--- src/rtl/mata_reader_pkg.sv ---
// Shared dilithium definitions: ring/matrix dimensions, reader FSM states and
// the matA word-offset helper used by both the sampler and the reader.
package mata_reader_pkg;

  localparam int Q           = 8380417;
  localparam int N           = 256;
  localparam int K           = 8;
  localparam int L           = 7;
  localparam int COEFF_WIDTH = 24;

  typedef enum logic [1:0] {
    IDLE,
    READ,
    DRAIN,
    FIN
  } rd_state_e;

  // Row-major layout: polynomial (kk,ll) occupies ncoef consecutive words.
  function automatic int matA_offset(input int kk, input int ll, input int nn,
                                     input int cols, input int ncoef);
    return kk * cols * ncoef + ll * ncoef + nn;
  endfunction

endpackage

--- src/rtl/mata_reader_if.sv ---
// Control, BRAM read port and coefficient stream of the matA reader.
interface mata_reader_if #(
  parameter int ADDR_WIDTH  = 14,
  parameter int COEFF_WIDTH = 24
);

  logic                   start;
  logic [3:0]             k;
  logic [3:0]             l;
  logic                   busy;
  logic                   done;
  logic                   err;
  logic                   re_matA;
  logic [ADDR_WIDTH-1:0]  addr_matA;
  logic [COEFF_WIDTH-1:0] dout_matA;
  logic [COEFF_WIDTH-1:0] coeff_out;
  logic [7:0]             coeff_idx;
  logic                   coeff_valid;
  logic                   coeff_ready;
  logic                   coeff_last;

  modport master (
    input  start, k, l, dout_matA, coeff_ready,
    output busy, done, err, re_matA, addr_matA,
           coeff_out, coeff_idx, coeff_valid, coeff_last
  );

  modport slave (
    output start, k, l, dout_matA, coeff_ready,
    input  busy, done, err, re_matA, addr_matA,
           coeff_out, coeff_idx, coeff_valid, coeff_last
  );

endinterface

--- src/rtl/mata_reader_coeff_skid_fifo.sv ---
// Two-entry FIFO holding returned coefficients; head is always presented on dout.
module coeff_skid_fifo
  import mata_reader_pkg::*;
#(
  parameter int WIDTH = 32
) (
  input  logic             clk,
  input  logic             rst_n,
  input  logic             push,
  input  logic [WIDTH-1:0] din,
  input  logic             pop,
  output logic [WIDTH-1:0] dout,
  output logic             valid,
  output logic [1:0]       count
);

  logic [WIDTH-1:0] mem [2];
  logic             wr_ptr;
  logic             rd_ptr;
  logic             do_push;
  logic             do_pop;

  assign do_pop  = pop && (count != 2'd0);
  // When full, a push is only legal if the head leaves in the same cycle.
  assign do_push = push && ((count != 2'd2) || do_pop);

  always_ff @(posedge clk or negedge rst_n) begin
    if (!rst_n) begin
      for (int i = 0; i < 2; i++) mem[i] <= '0;
      wr_ptr <= 1'b0;
      rd_ptr <= 1'b0;
      count  <= 2'd0;
    end else begin
      if (do_push) begin
        mem[wr_ptr] <= din;
        wr_ptr      <= ~wr_ptr;
      end
      if (do_pop) rd_ptr <= ~rd_ptr;
      case ({do_push, do_pop})
        2'b10:   count <= count + 2'd1;
        2'b01:   count <= count - 2'd1;
        default: count <= count;
      endcase
    end
  end

  assign dout  = mem[rd_ptr];
  assign valid = (count != 2'd0);

endmodule

--- src/rtl/mata_reader.sv ---
// Streams one N-coefficient polynomial (k,l) of matrix A out of an external
// BRAM, with at most two coefficients read-but-not-delivered at any time.
module mata_reader
  import mata_reader_pkg::*;
#(
  parameter int K           = mata_reader_pkg::K,
  parameter int L           = mata_reader_pkg::L,
  parameter int N           = mata_reader_pkg::N,
  parameter int COEFF_WIDTH = mata_reader_pkg::COEFF_WIDTH,
  parameter int ADDR_WIDTH  = $clog2(K * L * N)
) (
  input logic           clk,
  input logic           rst_n,
  mata_reader_if.master bus
);

  localparam int CW = $clog2(N) + 1;
  localparam int FW = COEFF_WIDTH + 8;

  rd_state_e             state;
  logic [CW-1:0]         rd_cnt;
  logic [ADDR_WIDTH-1:0] base_q;
  logic                  pend_q;
  logic [7:0]            pend_idx_q;
  logic                  busy_q;
  logic                  done_q;
  logic                  err_q;

  logic [1:0]            fifo_count;
  logic                  fifo_valid;
  logic [FW-1:0]         fifo_head;
  logic                  pop;
  logic                  last_head;
  logic [2:0]            occ;
  logic                  issue;
  logic                  sel_ok;

  assign sel_ok    = (32'(bus.k) < K) && (32'(bus.l) < L);
  assign pop       = fifo_valid && bus.coeff_ready;
  assign last_head = fifo_valid && (fifo_head[FW-1 -: 8] == 8'(N - 1));

  // Occupancy seen by the next cycle: buffered entries net of this cycle's
  // pop, plus the response currently on dout_matA. Using the post-pop count
  // keeps the stream at one beat per cycle while never exceeding two entries,
  // which is why re_matA has to be combinational on coeff_ready.
  assign occ   = {1'b0, fifo_count} + {2'b0, pend_q} - {2'b0, pop};
  assign issue = (state == READ) && (occ < 3'd2);

  always_ff @(posedge clk or negedge rst_n) begin
    if (!rst_n) begin
      state      <= IDLE;
      rd_cnt     <= '0;
      base_q     <= '0;
      pend_q     <= 1'b0;
      pend_idx_q <= 8'd0;
      busy_q     <= 1'b0;
      done_q     <= 1'b0;
      err_q      <= 1'b0;
    end else begin
      done_q <= 1'b0;
      pend_q <= issue;
      if (issue) pend_idx_q <= 8'(rd_cnt);
      case (state)
        IDLE: begin
          if (bus.start && sel_ok) begin
            base_q <= ADDR_WIDTH'(matA_offset(int'(bus.k), int'(bus.l), 0, L, N));
            rd_cnt <= '0;
            err_q  <= 1'b0;
            busy_q <= 1'b1;
            state  <= READ;
          end else if (bus.start) begin
            err_q  <= 1'b1;
            busy_q <= 1'b1;
            done_q <= 1'b1;
            state  <= FIN;
          end
        end
        READ: begin
          if (issue) begin
            rd_cnt <= rd_cnt + CW'(1);
            if (rd_cnt == CW'(N - 1)) state <= DRAIN;
          end
        end
        DRAIN: begin
          if (pop && last_head) begin
            done_q <= 1'b1;
            state  <= FIN;
          end
        end
        FIN: begin
          busy_q <= 1'b0;
          state  <= IDLE;
        end
        default: state <= IDLE;
      endcase
    end
  end

  // Response stage: data returned for last cycle's read enters the FIFO
  coeff_skid_fifo #(
    .WIDTH (FW)
  ) u_fifo (
    .clk   (clk),
    .rst_n (rst_n),
    .push  (pend_q),
    .din   ({pend_idx_q, bus.dout_matA}),
    .pop   (pop),
    .dout  (fifo_head),
    .valid (fifo_valid),
    .count (fifo_count)
  );

  // Output stage: stream straight from the FIFO head
  assign bus.busy        = busy_q || ((state == IDLE) && bus.start);
  assign bus.done        = done_q;
  assign bus.err         = err_q;
  assign bus.re_matA     = issue;
  assign bus.addr_matA   = base_q + ADDR_WIDTH'(rd_cnt);
  assign bus.coeff_out   = fifo_head[COEFF_WIDTH-1:0];
  assign bus.coeff_idx   = fifo_head[FW-1 -: 8];
  assign bus.coeff_valid = fifo_valid;
  assign bus.coeff_last  = last_head;

endmodule

--- src/flat_wrapper.sv ---
// flat-port wrapper written by rule: the top's interface ports become plain ports
module mata_reader_flat import mata_reader_pkg::*;
#(
  parameter int K           = mata_reader_pkg::K,
  parameter int L           = mata_reader_pkg::L,
  parameter int N           = mata_reader_pkg::N,
  parameter int COEFF_WIDTH = mata_reader_pkg::COEFF_WIDTH,
  parameter int ADDR_WIDTH  = $clog2(K * L * N)
)
  (clk, rst_n, bus_start, bus_k, bus_l, bus_dout_matA, bus_coeff_ready, bus_busy, bus_done, bus_err, bus_re_matA, bus_addr_matA, bus_coeff_out, bus_coeff_idx, bus_coeff_valid, bus_coeff_last);
  mata_reader_if #(.ADDR_WIDTH(ADDR_WIDTH), .COEFF_WIDTH(COEFF_WIDTH)) bus_i ();
  input logic clk;
  input logic rst_n;
  input wire logic [$bits(bus_i.start)-1:0] bus_start;
  input wire logic [$bits(bus_i.k)-1:0] bus_k;
  input wire logic [$bits(bus_i.l)-1:0] bus_l;
  input wire logic [$bits(bus_i.dout_matA)-1:0] bus_dout_matA;
  input wire logic [$bits(bus_i.coeff_ready)-1:0] bus_coeff_ready;
  output wire logic [$bits(bus_i.busy)-1:0] bus_busy;
  output wire logic [$bits(bus_i.done)-1:0] bus_done;
  output wire logic [$bits(bus_i.err)-1:0] bus_err;
  output wire logic [$bits(bus_i.re_matA)-1:0] bus_re_matA;
  output wire logic [$bits(bus_i.addr_matA)-1:0] bus_addr_matA;
  output wire logic [$bits(bus_i.coeff_out)-1:0] bus_coeff_out;
  output wire logic [$bits(bus_i.coeff_idx)-1:0] bus_coeff_idx;
  output wire logic [$bits(bus_i.coeff_valid)-1:0] bus_coeff_valid;
  output wire logic [$bits(bus_i.coeff_last)-1:0] bus_coeff_last;
  assign bus_i.start = bus_start;
  assign bus_i.k = bus_k;
  assign bus_i.l = bus_l;
  assign bus_i.dout_matA = bus_dout_matA;
  assign bus_i.coeff_ready = bus_coeff_ready;
  assign bus_busy = bus_i.busy;
  assign bus_done = bus_i.done;
  assign bus_err = bus_i.err;
  assign bus_re_matA = bus_i.re_matA;
  assign bus_addr_matA = bus_i.addr_matA;
  assign bus_coeff_out = bus_i.coeff_out;
  assign bus_coeff_idx = bus_i.coeff_idx;
  assign bus_coeff_valid = bus_i.coeff_valid;
  assign bus_coeff_last = bus_i.coeff_last;
  mata_reader #(.K(K), .L(L), .N(N), .COEFF_WIDTH(COEFF_WIDTH), .ADDR_WIDTH(ADDR_WIDTH)) u_core (.clk(clk), .rst_n(rst_n), .bus(bus_i));
endmodule
--- config.mk ---
export PLATFORM = asap7
export DESIGN_NAME = mata_reader_flat
export DESIGN_NICKNAME = d
export VERILOG_FILES = /design/src/rtl/mata_reader_pkg.sv /design/src/rtl/mata_reader_if.sv /design/src/rtl/mata_reader_coeff_skid_fifo.sv /design/src/rtl/mata_reader.sv /design/src/flat_wrapper.sv
export SDC_FILE = /design/constraint.sdc
export NUM_CORES = 1
export LEC_CHECK = 0
export ABC_AREA = 1
export ABC_CLOCK_PERIOD_IN_PS = 230
export BUFFER_PORTS_ARGS = -buffer_cell BUFx2_ASAP7_75t_R
export CAP_MARGIN = 20
export CORE_MARGIN = 1
export CORE_UTILIZATION = 45
export CORNER = BC
export DETAILED_ROUTE_END_ITERATION = 16
export PLACE_DENSITY = 0.67
export SYNTH_ARGS = -nofsm -noshare
export SYNTH_HDL_FRONTEND = slang
export SYNTH_SLANG_ARGS = --single-unit
export TNS_END_PERCENT = 5
--- constraint.sdc ---
# times in ps, capacitances in fF
create_clock -name clk -period 230 [get_ports clk]
set_clock_uncertainty 20 [all_clocks]
set_input_delay 11.5 -clock clk [delete_from_list [all_inputs] [get_ports clk]]
set_output_delay 11.5 -clock clk [all_outputs]
set_load 3 [all_outputs]
* Word-level counts from Yosys, hierarchy flattened
Index checks and enable logic that the tools add are counted.
Storage, ports and cells: register bits after elaboration 105, bits of input ports 36, logic and storage cells 91
Cells by class: $add $sub $neg 7, multiply operators 1, magnitude comparators 6, equality and inequality tests 13, muxes and demuxes 24, bitwise gates (word level) 4, reductions and logical operators 23
Operators with widths (count):
- $mux 32 | 4
- $bwmux 64 | 1
- $demux 32 s1 | 1
- $mux 9 | 2
- $pmux 9 s2 | 1
- $add 14x13->14 | 1
- $add 14x9->14 | 1
- $logic_and 1x1->1 | 10
- $mux 2 | 5
- $reduce_bool 2->1 | 5
- $add 9x1->9 const B | 1
- $eq 9x8->1 const B | 1
- $eq 8x8->1 const B | 1
- $pmux 2 s4 | 1
- $eq 2x2->1 const B | 3
- $mul 4x3->6 const B | 1
- $mux 1 | 6
- $ne 2x1->1 const B | 3
- $reduce_and 2->1 | 3
- $eq 2x1->1 const B | 2
- $ge 2x2->1 const B | 2
- $lt 4x3->1 const B | 1
- $lt 4x4->1 const B | 1
- $ne 2x2->1 const B | 2
- other kinds (15) | 19

* Depth between registers and ports, before layout
Gate-level depths: netlist of run 1.
depth after elaboration 9, mapped depth 10, mapped depth without buffers 9

* Modules after synthesis
A second synthesis of run 1 with hierarchy kept.
Unflattened totals: cell total of the unflattened synthesis 671, area, all modules 95.164 µm²
Modules (own cells, without submodules):
- coeff_skid_fifo | instances 1, cells each 445, area each 66.237 µm², sequential area each 25.777 µm²
- mata_reader | instances 1, cells each 226, area each 28.927 µm², sequential area each 10.993 µm²

* Worst setup path after synthesis of run 1
Ideal clock, no wire load.
path kind flip-flop to flip-flop, from reg u_core.rd_cnt[1], to reg u_core.state[0], library setup time 15.3 ps, data arrival time 171.5 ps, data required time 194.7 ps, setup slack 23.3 ps, cell stages (with the launch flop) 8, buffers on the path 0, period minus slack after synthesis 206.7 ps, cells stage by stage DFFASRHQNx1 NOR2x1 AND3x1 AND3x1 NAND3x1 AOI21x1 OAI21x1 OAI21x1
Between the ends: word-level cells in the longest chain between the ends 3
RTL lines:
- from (decl) | line mata_reader.sv:21 | logic [CW-1:0] rd_cnt;
- from (signal assigned) | line mata_reader.sv:80 | rd_cnt <= rd_cnt + CW'(1);
- $eq 9x8->1 | line mata_reader.sv:81 | if (rd_cnt == CW'(N - 1)) state <= DRAIN;
- $ne 2x2->1 (no source line)
- $reduce_and 4->1 (no source line)
- to (signal assigned) | line mata_reader.sv:81
- to (signal assigned) | line mata_reader.sv:87 | state <= FIN;
- to (signal assigned) | line mata_reader.sv:92 | state <= IDLE;
- to (decl) | line mata_reader.sv:20 | rd_state_e state;
Every way passes these cells. A chain may end at the register's enable or synchronous reset.

* Worst setup path after layout of run 1
from reg u_core.u_fifo.rd_ptr, to out bus_coeff_last
Between the ends: word-level cells in the longest chain between the ends 6
RTL lines:
- from (decl) | line mata_reader_coeff_skid_fifo.sv:19 | logic rd_ptr;
- from (signal assigned) | line mata_reader_coeff_skid_fifo.sv:38 | if (do_pop) rd_ptr <= ~rd_ptr;
- $not 1->2 (implied by the code) | line mata_reader_coeff_skid_fifo.sv:47 | assign dout = mem[rd_ptr];
- $mux 32 (implied by the code) (3 in series) | line mata_reader_coeff_skid_fifo.sv:47
- $eq 8x8->1 | line mata_reader.sv:40 | assign last_head = fifo_valid && (fifo_head[FW-1 -: 8] == 8'(N - 1));
- $logic_and 1x1->1 | line mata_reader.sv:40
- to (decl) | line flat_wrapper.sv:27 | output wire logic [$bits(bus_i.coeff_last)-1:0] bus_coeff_last;
Every way passes these cells. The select of a mux whose other input is x is not followed.

==> results of run 1 <==
## placed cells by master, fill, tap and decap left out, types with 2 or more instances in the layout
master and n:
BUFx2 227, DFFASRHQNx1 97, TIEHIx1 97, NOR2x1 89, AO21x1 78, INVx1 44
AND2x2 38, AOI21x1 38, NAND2x1 28, BUFx3 15, AND3x1 14, XOR2x2 13
OAI21x1 13, BUFx4 10, OA21x2 7, BUFx6f 6, INVx2 3, NAND2x2 3
NOR2x2 3, NOR3x1 3, XNOR2x2 2, OR3x1 2, INVx3 2, BUFx8 2
INVx5 2
## logic make-up after synthesis
| logic type | Yosys count | share of synthesized area |
|---|---|---|
| xor+xnor | 16 | 0.03392 |
| simple gates | 184 | 0.2227 |
| buf+inv | 83 | 0.06842 |
| flops | 97 | 0.4833 |
| fa+ha+maj | 2 | 0.004408 |
| compound gates | 141 | 0.1867 |
| other cells | 1 | 0.0005749 |
## worst register-to-register path: stages, from the launching register on
cell	delay [ps]
DFFASRHQNx1	51
INVx1	16
NOR2x1	9
AO21x1	32
NOR2x2	14
BUFx6f	25
NOR2x1	30
AO21x1	18
## metrics by stage
stage / util / total power [uW]
finish: 0.6125 / 3803
global route: 0.6125 / 3945
CTS: 0.6094 / 3812
detailed placement: 0.5343 / 3342
global placement: 0.5343 / 3317
floorplan: - / 2957
## worst max-delay path by stage
stage / from / endpoint
floorplan: u_core.rd_cnt[1] / u_core.state[0]
global placement: u_core.state[0] / u_core.rd_cnt[3]
detailed placement: u_core.state[0] / u_core.rd_cnt[3]
CTS: u_core.u_fifo.rd_ptr / bus_coeff_last
global route: u_core.u_fifo.rd_ptr / bus_coeff_last
finish: u_core.u_fifo.rd_ptr / bus_coeff_last
## final cells by class
| type | instances | share of cell area |
|---|---|---|
| sequential | 97 | 0.3650 |
| multi-input combinational | 343 | 0.3394 |
| timing repair buffer | 249 | 0.1870 |
| tie | 97 | 0.04212 |
| tap | 94 | 0.02721 |
| inverter | 48 | 0.02157 |
| clock buffer | 12 | 0.01491 |
| clock inverter | 3 | 0.002750 |
## repair_timing
| action | in CTS | in global routing |
|---|---|---|
| resized for setup | 6 | 3 |
| pin swaps | 2 | 0 |
| setup buffers | 5 | 0 |
| setup endpoints to repair | 32 | 26 |
| hold buffers | 136 | 6 |
| endpoints found under the hold margin | 94 | 9 |
## registers in the layout, summed over array words and instances, names as in the netlist
register              flops
u_core.base_q             6
u_core.state              2
u_core.rd_cnt             9
u_core.bus.done           1
u_core.u_fifo.mem        64
u_core.bus.err            1
u_core.u_fifo.wr_ptr      1
u_core.pend_q             1
u_core.u_fifo.count       2
u_core.pend_idx_q         8
u_core.u_fifo.rd_ptr      1
u_core.busy_q             1
## power groups by stage
stage                     logic [uW]  registers, uW  clock network (uW)
final                           2130           1290                 386
after global routing            2230           1310                 412
after CTS                       2130           1290                 393
after detailed placement        2030           1310                   0
after global placement          2010           1310                   0
after floorplan                 1680           1280                   0
## per-layer routing
metal	track usage	routed length (um)	part of all wire
M2	0.1961	586	0.39
M3	0.1697	730	0.49
M4	0.02088	119	0.080
M5	0.02805	49	0.033
M6	0	0	0
M7	0	0	0
==> summary.txt, run 1 <==
Status: complete, but fails checks
Failing checks: hold timing, setup timing
Post-route design area: 100.7 um2
TritonCTS buffer count: 9
Leak: 0.04873 uW
Port Buffers: 87
Pint: 2232 uW
Post-route insts no fill: 943
Worst-Skew Late Latency: 49 ps
R2R Path Start: u_core.u_fifo.count[0]
Top-count cell post-synth: DFFASRHQNx1
First-pass GRT wire length: 2.515 mm
Seq. cell area: 36.77 um2
Post-DP Area: 87.87 um2
Syn_area_per_cell: 0.1452 um2
Worst Path Required: 199 ps
Antenna Cells: 0
Worst R2R Path Depth: 7
Slew @ Worst Pin: 112.5 ps
Register bit count reported by yosys: 97
Die X: 15.00 um
Root Driver: BUFx4
R2R setup slack: 12 ps
Startpoint Class: register
Relative slew slack: 0.6485
Clock power share: 0.101
GRT Residual Overflow: 0
Place WS: 16.69 ps
PnR worst setup slack: -14.49 ps
Clock buffer depth: 2
Filler cell count: 879
Final Wtd Congestion: 0.5616
Critical path arrival: 213 ps
Yosys warns: 1
Sequential share of power: 0.338
Share of post-route cells with drive strength above 1: 0.3993
Worst hold slack: -0.06688 ps
Crit-path slowest cell: DFFASRHQNx1
Cell area after synthesis: 76.08 um2
Hold Vio Cnt, Final: 1
Final Cycle Share: 1.063
Via Count: 5574
Seq/Total Area, Yosys: 0.4833
Reg2Reg Capture Point: u_core.u_fifo.mem[32]
DR vias/cell: 5.911
Comb power frac: 0.560
Total track usage: 0.08465
Residual DRC count: 0
Die Height: 15.00 um
Worst-path clk slew: 21 ps
Drt total wl: 1.486 mm
CP Depth: 7
Largest net degree at the start of global routing: 41
Yosys top cell by area: DFFASRHQNx1
Area growth syn-to-layout: 32.41%
CP Buf/Inv Count: 2
Clk sinks: 97
Pwr Density: 37750 mW/mm2
TritonCTS clock tree: done
DR WL/cell: 1.576 um
Core area: 164.5 um2
Max FO, Critical Path: 6
Max-Cap Viols: 0
Synth Instances: 524
Final min period: 244.5 ps
Most used flip-flop cell after synthesis: DFFASRHQNx1
Switching pwr: 1571 uW
Synth unique cells: 33
DR iter-0 viols: 117
Placed Cells: 781
Row Count: 47
Layout Nets: 882
DRT antenna net count: 0
Top post-synthesis cells by area: DFFASRHQNx1, NOR2x1, AO21x1
Post-DP HPWL: 1.027 mm
Max VDD drop: 8.895 mV
Initial Utilization: 0.4626
Multi-input gate area: 34.19 um2
Post-Route Setup TNS: -168.3 ps
Switching Fraction: 0.4130
Top-level I/O count: 88
H-tree depth: 3
Async SR Flop Fraction: 1.000
Final Max Slew Viols: 0
Fmax: 4090 MHz
Critical path cell sequence: BUFx3, AND2x2, AOI21x1, NAND2x1, OR3x2, NOR2x2, BUFx6f
Slowest cell delay on critical path: 51 ps
Setup CP Type: register to output pin
Final setup fails: 22
Die area: 225.1 um2
CP delay by family, top: simple AND/OR/NAND/NOR gates
Vias in the first global route: 5464
CP Capture Type: output pin
Yosys top cell area share: 0.4833
First-pass iteration count of the detailed router: 2
RSZ-0062 raised after global routing: yes
HP Class: primary input to async pin
Synth top cells by count: DFFASRHQNx1, NOR2x1, AO21x1, INVx1
Note: power is estimated with default switching activity, not from simulation.
==> inputs of run 2 (changes only) <==
--- a/config.mk
+++ b/config.mk
@@ -9,11 +9,12 @@
 export ABC_CLOCK_PERIOD_IN_PS = 230
 export BUFFER_PORTS_ARGS = -buffer_cell BUFx2_ASAP7_75t_R
 export CAP_MARGIN = 20
-export CORE_MARGIN = 1
+export CORE_MARGIN = 2
 export CORE_UTILIZATION = 45
 export CORNER = BC
 export DETAILED_ROUTE_END_ITERATION = 16
 export PLACE_DENSITY = 0.67
+export RECOVER_POWER = 50
 export SYNTH_ARGS = -nofsm -noshare
 export SYNTH_HDL_FRONTEND = slang
 export SYNTH_SLANG_ARGS = --single-unit
==> summary.txt, run 2 (synthesized netlist as in run 1, its figures left out) <==
RSZ-0062 raised after global routing: yes
Comb power frac: 0.580
GRT Residual Overflow: 0
Fmax: 4202 MHz
Root Driver: BUFx4
Initial Utilization: 0.4645
Antenna Cells: 0
Most frequent CP cell: NAND2x1
Fin util: 0.6188
Hold Vio Cnt, Final: 0
Clk sinks: 97
Max VDD drop: 8.300 mV
Total track usage: 0.07108
Hold path depth: 6
HP Class: primary input to register
CP Buf/Inv Count: 2
Layout Nets: 886
CP delay by family, top: simple AND/OR/NAND/NOR gates
Largest net degree at the start of global routing: 39
Relative slew slack: 0.6071
Reg2Reg Capture Point: u_core.u_fifo.mem[22]
Final min period: 238.0 ps
Failing checks: setup timing
Via Count: 5584
Max-Cap Viols: 0
Vias in the first global route: 5451
Worst-path clk slew: 21 ps
Critical path cell sequence: BUFx3, NAND2x1, OA21x2, NAND2x1, OR3x2, NOR2x2, BUFx6f
R2R setup slack: 3 ps
First-pass iteration count of the detailed router: 3
Final setup fails: 3
TritonCTS buffer count: 9
Drt total wl: 1.639 mm
Worst hold slack: 2.813 ps
Place WS: 20.01 ps
Clock power share: 0.090
DR WL/cell: 1.733 um
Final Max Slew Viols: 0
Commonest non-fill, non-tap cell in the layout: BUFx2
Worst-Skew Late Latency: 49 ps
Sequential share of power: 0.331
CP Depth: 7
Top reg by flops: u_core.u_fifo.mem
Die X: 17.00 um
Pint: 2290 uW
Clock buffer depth: 2
Worst R2R Path Depth: 8
Leak: 0.04958 uW
Switching Fraction: 0.4117
Total chip power: 3892 uW
Crit-path slowest cell: DFFASRHQNx1
Die area: 289.1 um2
Status: complete, but fails checks
Most frequent cells in the layout: BUFx2, DFFASRHQNx1, TIEHIx1, NOR2x1, AO21x1
Setup CP Type: register to output pin
Share of post-route cells with drive strength above 1: 0.4014
Slew @ Worst Pin: 125.7 ps
DRT antenna net count: 0
Row Count: 47
H-tree depth: 3
DR iter-0 viols: 162
Slowest cell delay on critical path: 48 ps
Max FO, Critical Path: 4
Residual DRC count: 0
Core area: 163.8 um2
Worst Setup EP: bus_coeff_last
CP startpoint: u_core.u_fifo.rd_ptr
Switching pwr: 1602 uW
Post-DP HPWL: 1.139 mm
Final Cycle Share: 1.035
Final Wtd Congestion: 0.5627
Port Buffers: 87
Top-level I/O count: 88
Worst Path Required: 199 ps
First-pass GRT wire length: 2.675 mm
TritonCTS clock tree: done
Largest regs: u_core.u_fifo.mem: 64 flops, u_core.rd_cnt: 9 flops, u_core.pend_idx_q: 8 flops
CP Capture Type: output pin
Pwr Density: 38400 mW/mm2
PnR worst setup slack: -8.001 ps
Critical path arrival: 207 ps
Startpoint Class: register
DR vias/cell: 5.903
Area growth syn-to-layout: 33.21%
Number of flip-flops in the largest register: 64
Post-Route Setup TNS: -12.77 ps
Die Height: 17.00 um
R2R Path Start: u_core.u_fifo.count[0]
run 2: changes by cell type in the layout (fill, tap and decap cells not counted):
cell / before / now
AND2x2: 38 / 34
AND2x4: 0 / 4
BUFx12f: 0 / 1
INVx4: 0 / 3
BUFx3: 15 / 17
BUFx4: 10 / 9
BUFx12: 1 / 0
INVx2: 3 / 2
BUFx10: 0 / 1
INVx3: 2 / 1
INVx5: 2 / 0
BUFx2: 227 / 229
run 2: worst min-delay path by stage:
stage	start	endpoint
after CTS	rst_n	u_core.base_q[8]
final	bus_l[1]	u_core.base_q[9]
after floorplan	rst_n	u_core.base_q[10]
after detailed placement	bus_dout_matA[4]	u_core.u_fifo.mem[36]
after global routing	bus_dout_matA[20]	u_core.u_fifo.mem[20]
after global placement	bus_dout_matA[8]	u_core.u_fifo.mem[8]
run 2: layout make-up:
class / instances / area [um2]
sequential: 97 / 36.77
multi-input combinational: 343 / 34.42
clock inverter: 2 / 0.1750
fill: 876 / 62.43
timing repair buffer: 253 / 19.45
tap: 94 / 2.741
inverter: 48 / 2.202
clock buffer: 12 / 1.341
tie: 97 / 4.243
run 2: tightest hold or removal path, stage by stage:
cell and delay, ps:
BUFx2 10, BUFx2 13, INVx1 12, FAx1 12
AND3x1 13, AO21x1 12
run 2: power by group through the flow:
stage / clock network [uW] / logic (uW) / registers [uW]
after global placement: 0 / 2040 / 1310
after global routing: 371 / 2370 / 1310
after floorplan: 0 / 1680 / 1280
after CTS: 354 / 2260 / 1290
final: 349 / 2260 / 1290
after detailed placement: 0 / 2050 / 1310
run 2: repair_timing:
| action | CTS | global route |
|---|---|---|
| gates cloned | 1 | 0 |
| setup buffers | 8 | 1 |
| endpoints found under the hold margin | 90 | 3 |
| pin swaps | 4 | 1 |
| hold buffers | 138 | 2 |
| setup endpoints to repair | 32 | 20 |
| gates resized for setup | 17 | 2 |
run 2: routing by layer:
metal	vias up	routed length (um)	part of all wire	global-route usage
M3	289	803	0.49	0.1441
M7	-	0	0	0
M1	2208	-	-	-
M6	0	0	0	0
M5	0	48	0.029	0.01868
M4	44	158	0.096	0.02305
M2	3043	629	0.38	0.1603
run 2: stage by stage:
| stage | std cells | area [um2] |
|---|---|---|
| after floorplan | 620 | 80.28 |
| after global placement | 782 | 88.08 |
| after detailed placement | 782 | 88.08 |
| after CTS | 943 | 101.2 |
| after global routing | 946 | 101.3 |
| final | 946 | 101.3 |
==> inputs of run 3 (changes only) <==
--- a/config.mk
+++ b/config.mk
@@ -15,6 +15,7 @@
 export DETAILED_ROUTE_END_ITERATION = 16
 export PLACE_DENSITY = 0.67
 export RECOVER_POWER = 50
+export SKIP_CTS_REPAIR_TIMING = 1
 export SYNTH_ARGS = -nofsm -noshare
 export SYNTH_HDL_FRONTEND = slang
 export SYNTH_SLANG_ARGS = --single-unit
==> summary.txt, run 3 (synthesized netlist as in run 1, its figures left out) <==
Startpoint Class: register
Setup CP Type: register to output pin
Largest net degree at the start of global routing: 39
Pwr Density: 38020 mW/mm2
Clk sinks: 97
Most frequent cells in the layout: BUFx2, DFFASRHQNx1, TIEHIx1, NOR2x1, AO21x1
Worst Path Required: 199 ps
Relative slew slack: 0.6139
Status: complete, but fails checks
Clock power share: 0.092
Pint: 2233 uW
Initial Utilization: 0.4645
Post-Route Setup TNS: -15.74 ps
Antenna Cells: 0
Switching Fraction: 0.4146
Fmax: 4192 MHz
Critical path arrival: 207 ps
Failing checks: hold timing, setup timing
Share of post-route cells with drive strength above 1: 0.3943
Core area: 163.8 um2
Port Buffers: 87
Comb power frac: 0.571
DR WL/cell: 1.734 um
Leak: 0.04867 uW
Area growth syn-to-layout: 31.87%
Post-DP HPWL: 1.139 mm
Commonest non-fill, non-tap cell in the layout: BUFx2
Filler cell count: 886
Row Count: 47
Via Count: 5591
Max-Cap Viols: 0
Vias in the first global route: 4775
Clock buffer depth: 2
CP Capture Type: output pin
Largest regs: u_core.u_fifo.mem: 64 flops, u_core.rd_cnt: 9 flops, u_core.pend_idx_q: 8 flops
Residual DRC count: 0
H-tree depth: 3
DR iter-0 viols: 133
TritonCTS clock tree: done
First-pass GRT wire length: 2.417 mm
Switching pwr: 1581 uW
HP Class: primary input to async pin
Fin util: 0.6126
Final setup fails: 3
Worst hold slack: -0.8123 ps
Sequential share of power: 0.337
Root Driver: BUFx4
TritonCTS buffer count: 9
Number of flip-flops in the largest register: 64
Worst-path clk slew: 21 ps
Final Wtd Congestion: 0.5627
GRT Residual Overflow: 0
Worst-Skew Late Latency: 49 ps
Slew @ Worst Pin: 123.6 ps
Die Height: 17.00 um
Top reg by flops: u_core.u_fifo.mem
Top-level I/O count: 88
Drt total wl: 1.623 mm
Total track usage: 0.06473
Hold Vio Cnt, Final: 1
Max VDD drop: 7.897 mV
DRT antenna net count: 0
Final min period: 238.5 ps
PnR worst setup slack: -8.525 ps
Max FO, Critical Path: 4
Final Cycle Share: 1.037
Final Max Slew Viols: 0
Total chip power: 3814 uW
DR vias/cell: 5.973
First-pass iteration count of the detailed router: 3
Layout Nets: 876
Die area: 289.1 um2
RSZ-0062 raised after global routing: yes
Die X: 17.00 um
## run 3: power groups by stage
stage          logic [uW]  registers (uW)  clock network (uW)
6_report             2180            1290                 349
5_1_grt              2290            1310                 372
4_1_cts              2060            1290                 354
3_5_place_dp         2050            1310                   0
3_3_place_gp         2040            1310                   0
2_1_floorplan        1680            1280                   0
## run 3: final cells by class
| type | instances | area, um2 | area share |
|---|---|---|---|
| Sequential cell | 97 | 36.77 | 0.3665 |
| Multi-Input combinational cell | 343 | 34.31 | 0.3420 |
| Timing Repair Buffer | 243 | 18.56 | 0.1850 |
| Tie cell | 97 | 4.243 | 0.04229 |
| Tap cell | 94 | 2.741 | 0.02732 |
| Inverter | 48 | 2.187 | 0.02180 |
| Clock buffer | 12 | 1.341 | 0.01337 |
| Clock inverter | 2 | 0.1750 | 0.001744 |
## run 3: critical path: stages (launching register included)
cell and delay, ps:
DFFASRHQNx1 48, BUFx3 21, AND2x4 16, AOI21x1 11
NAND2x1 8, OR3x2 29, NOR2x2 10, BUFx6f 14
## run 3: final timing paths
path	slack, ps	cells past startpoint	endpoint	startpoint
max in group asynchronous	137	6	u_core.u_fifo.mem[18]	rst_n
min in group clk	3	6	u_core.base_q[9]	bus_l[1]
worst min register to register	28	2	u_core.u_fifo.mem[56]	u_core.pend_idx_q[0]
worst max-delay path	-9	7	bus_coeff_last	u_core.u_fifo.rd_ptr
worst min-delay path	-0.8	5	u_core.bus.err	rst_n
worst max register to register	15	7	u_core.u_fifo.mem[42]	u_core.u_fifo.count[0]
## run 3: layer usage
layer	GRT usage	routed length, um	vias up	part of all wire
M1	-	-	2188	-
M2	0.1517	623	3058	0.38
M3	0.1219	782	299	0.48
M4	0.02647	169	46	0.10
M5	0.01755	48	0	0.030
M6	0	0	0	0
M7	0	0	-	0
## run 3: metrics by stage
| stage | worst slack, ps | instance area (um2) | cells |
|---|---|---|---|
| 4_1_cts | -30.92 | 89.59 | 796 |
| 3_3_place_gp | 23.66 | 88.08 | 782 |
| 5_1_grt | -16.52 | 100.3 | 936 |
| 2_1_floorplan | 23.28 | 80.28 | 620 |
| 3_5_place_dp | 20.01 | 88.08 | 782 |
| 6_report | -8.525 | 100.3 | 936 |
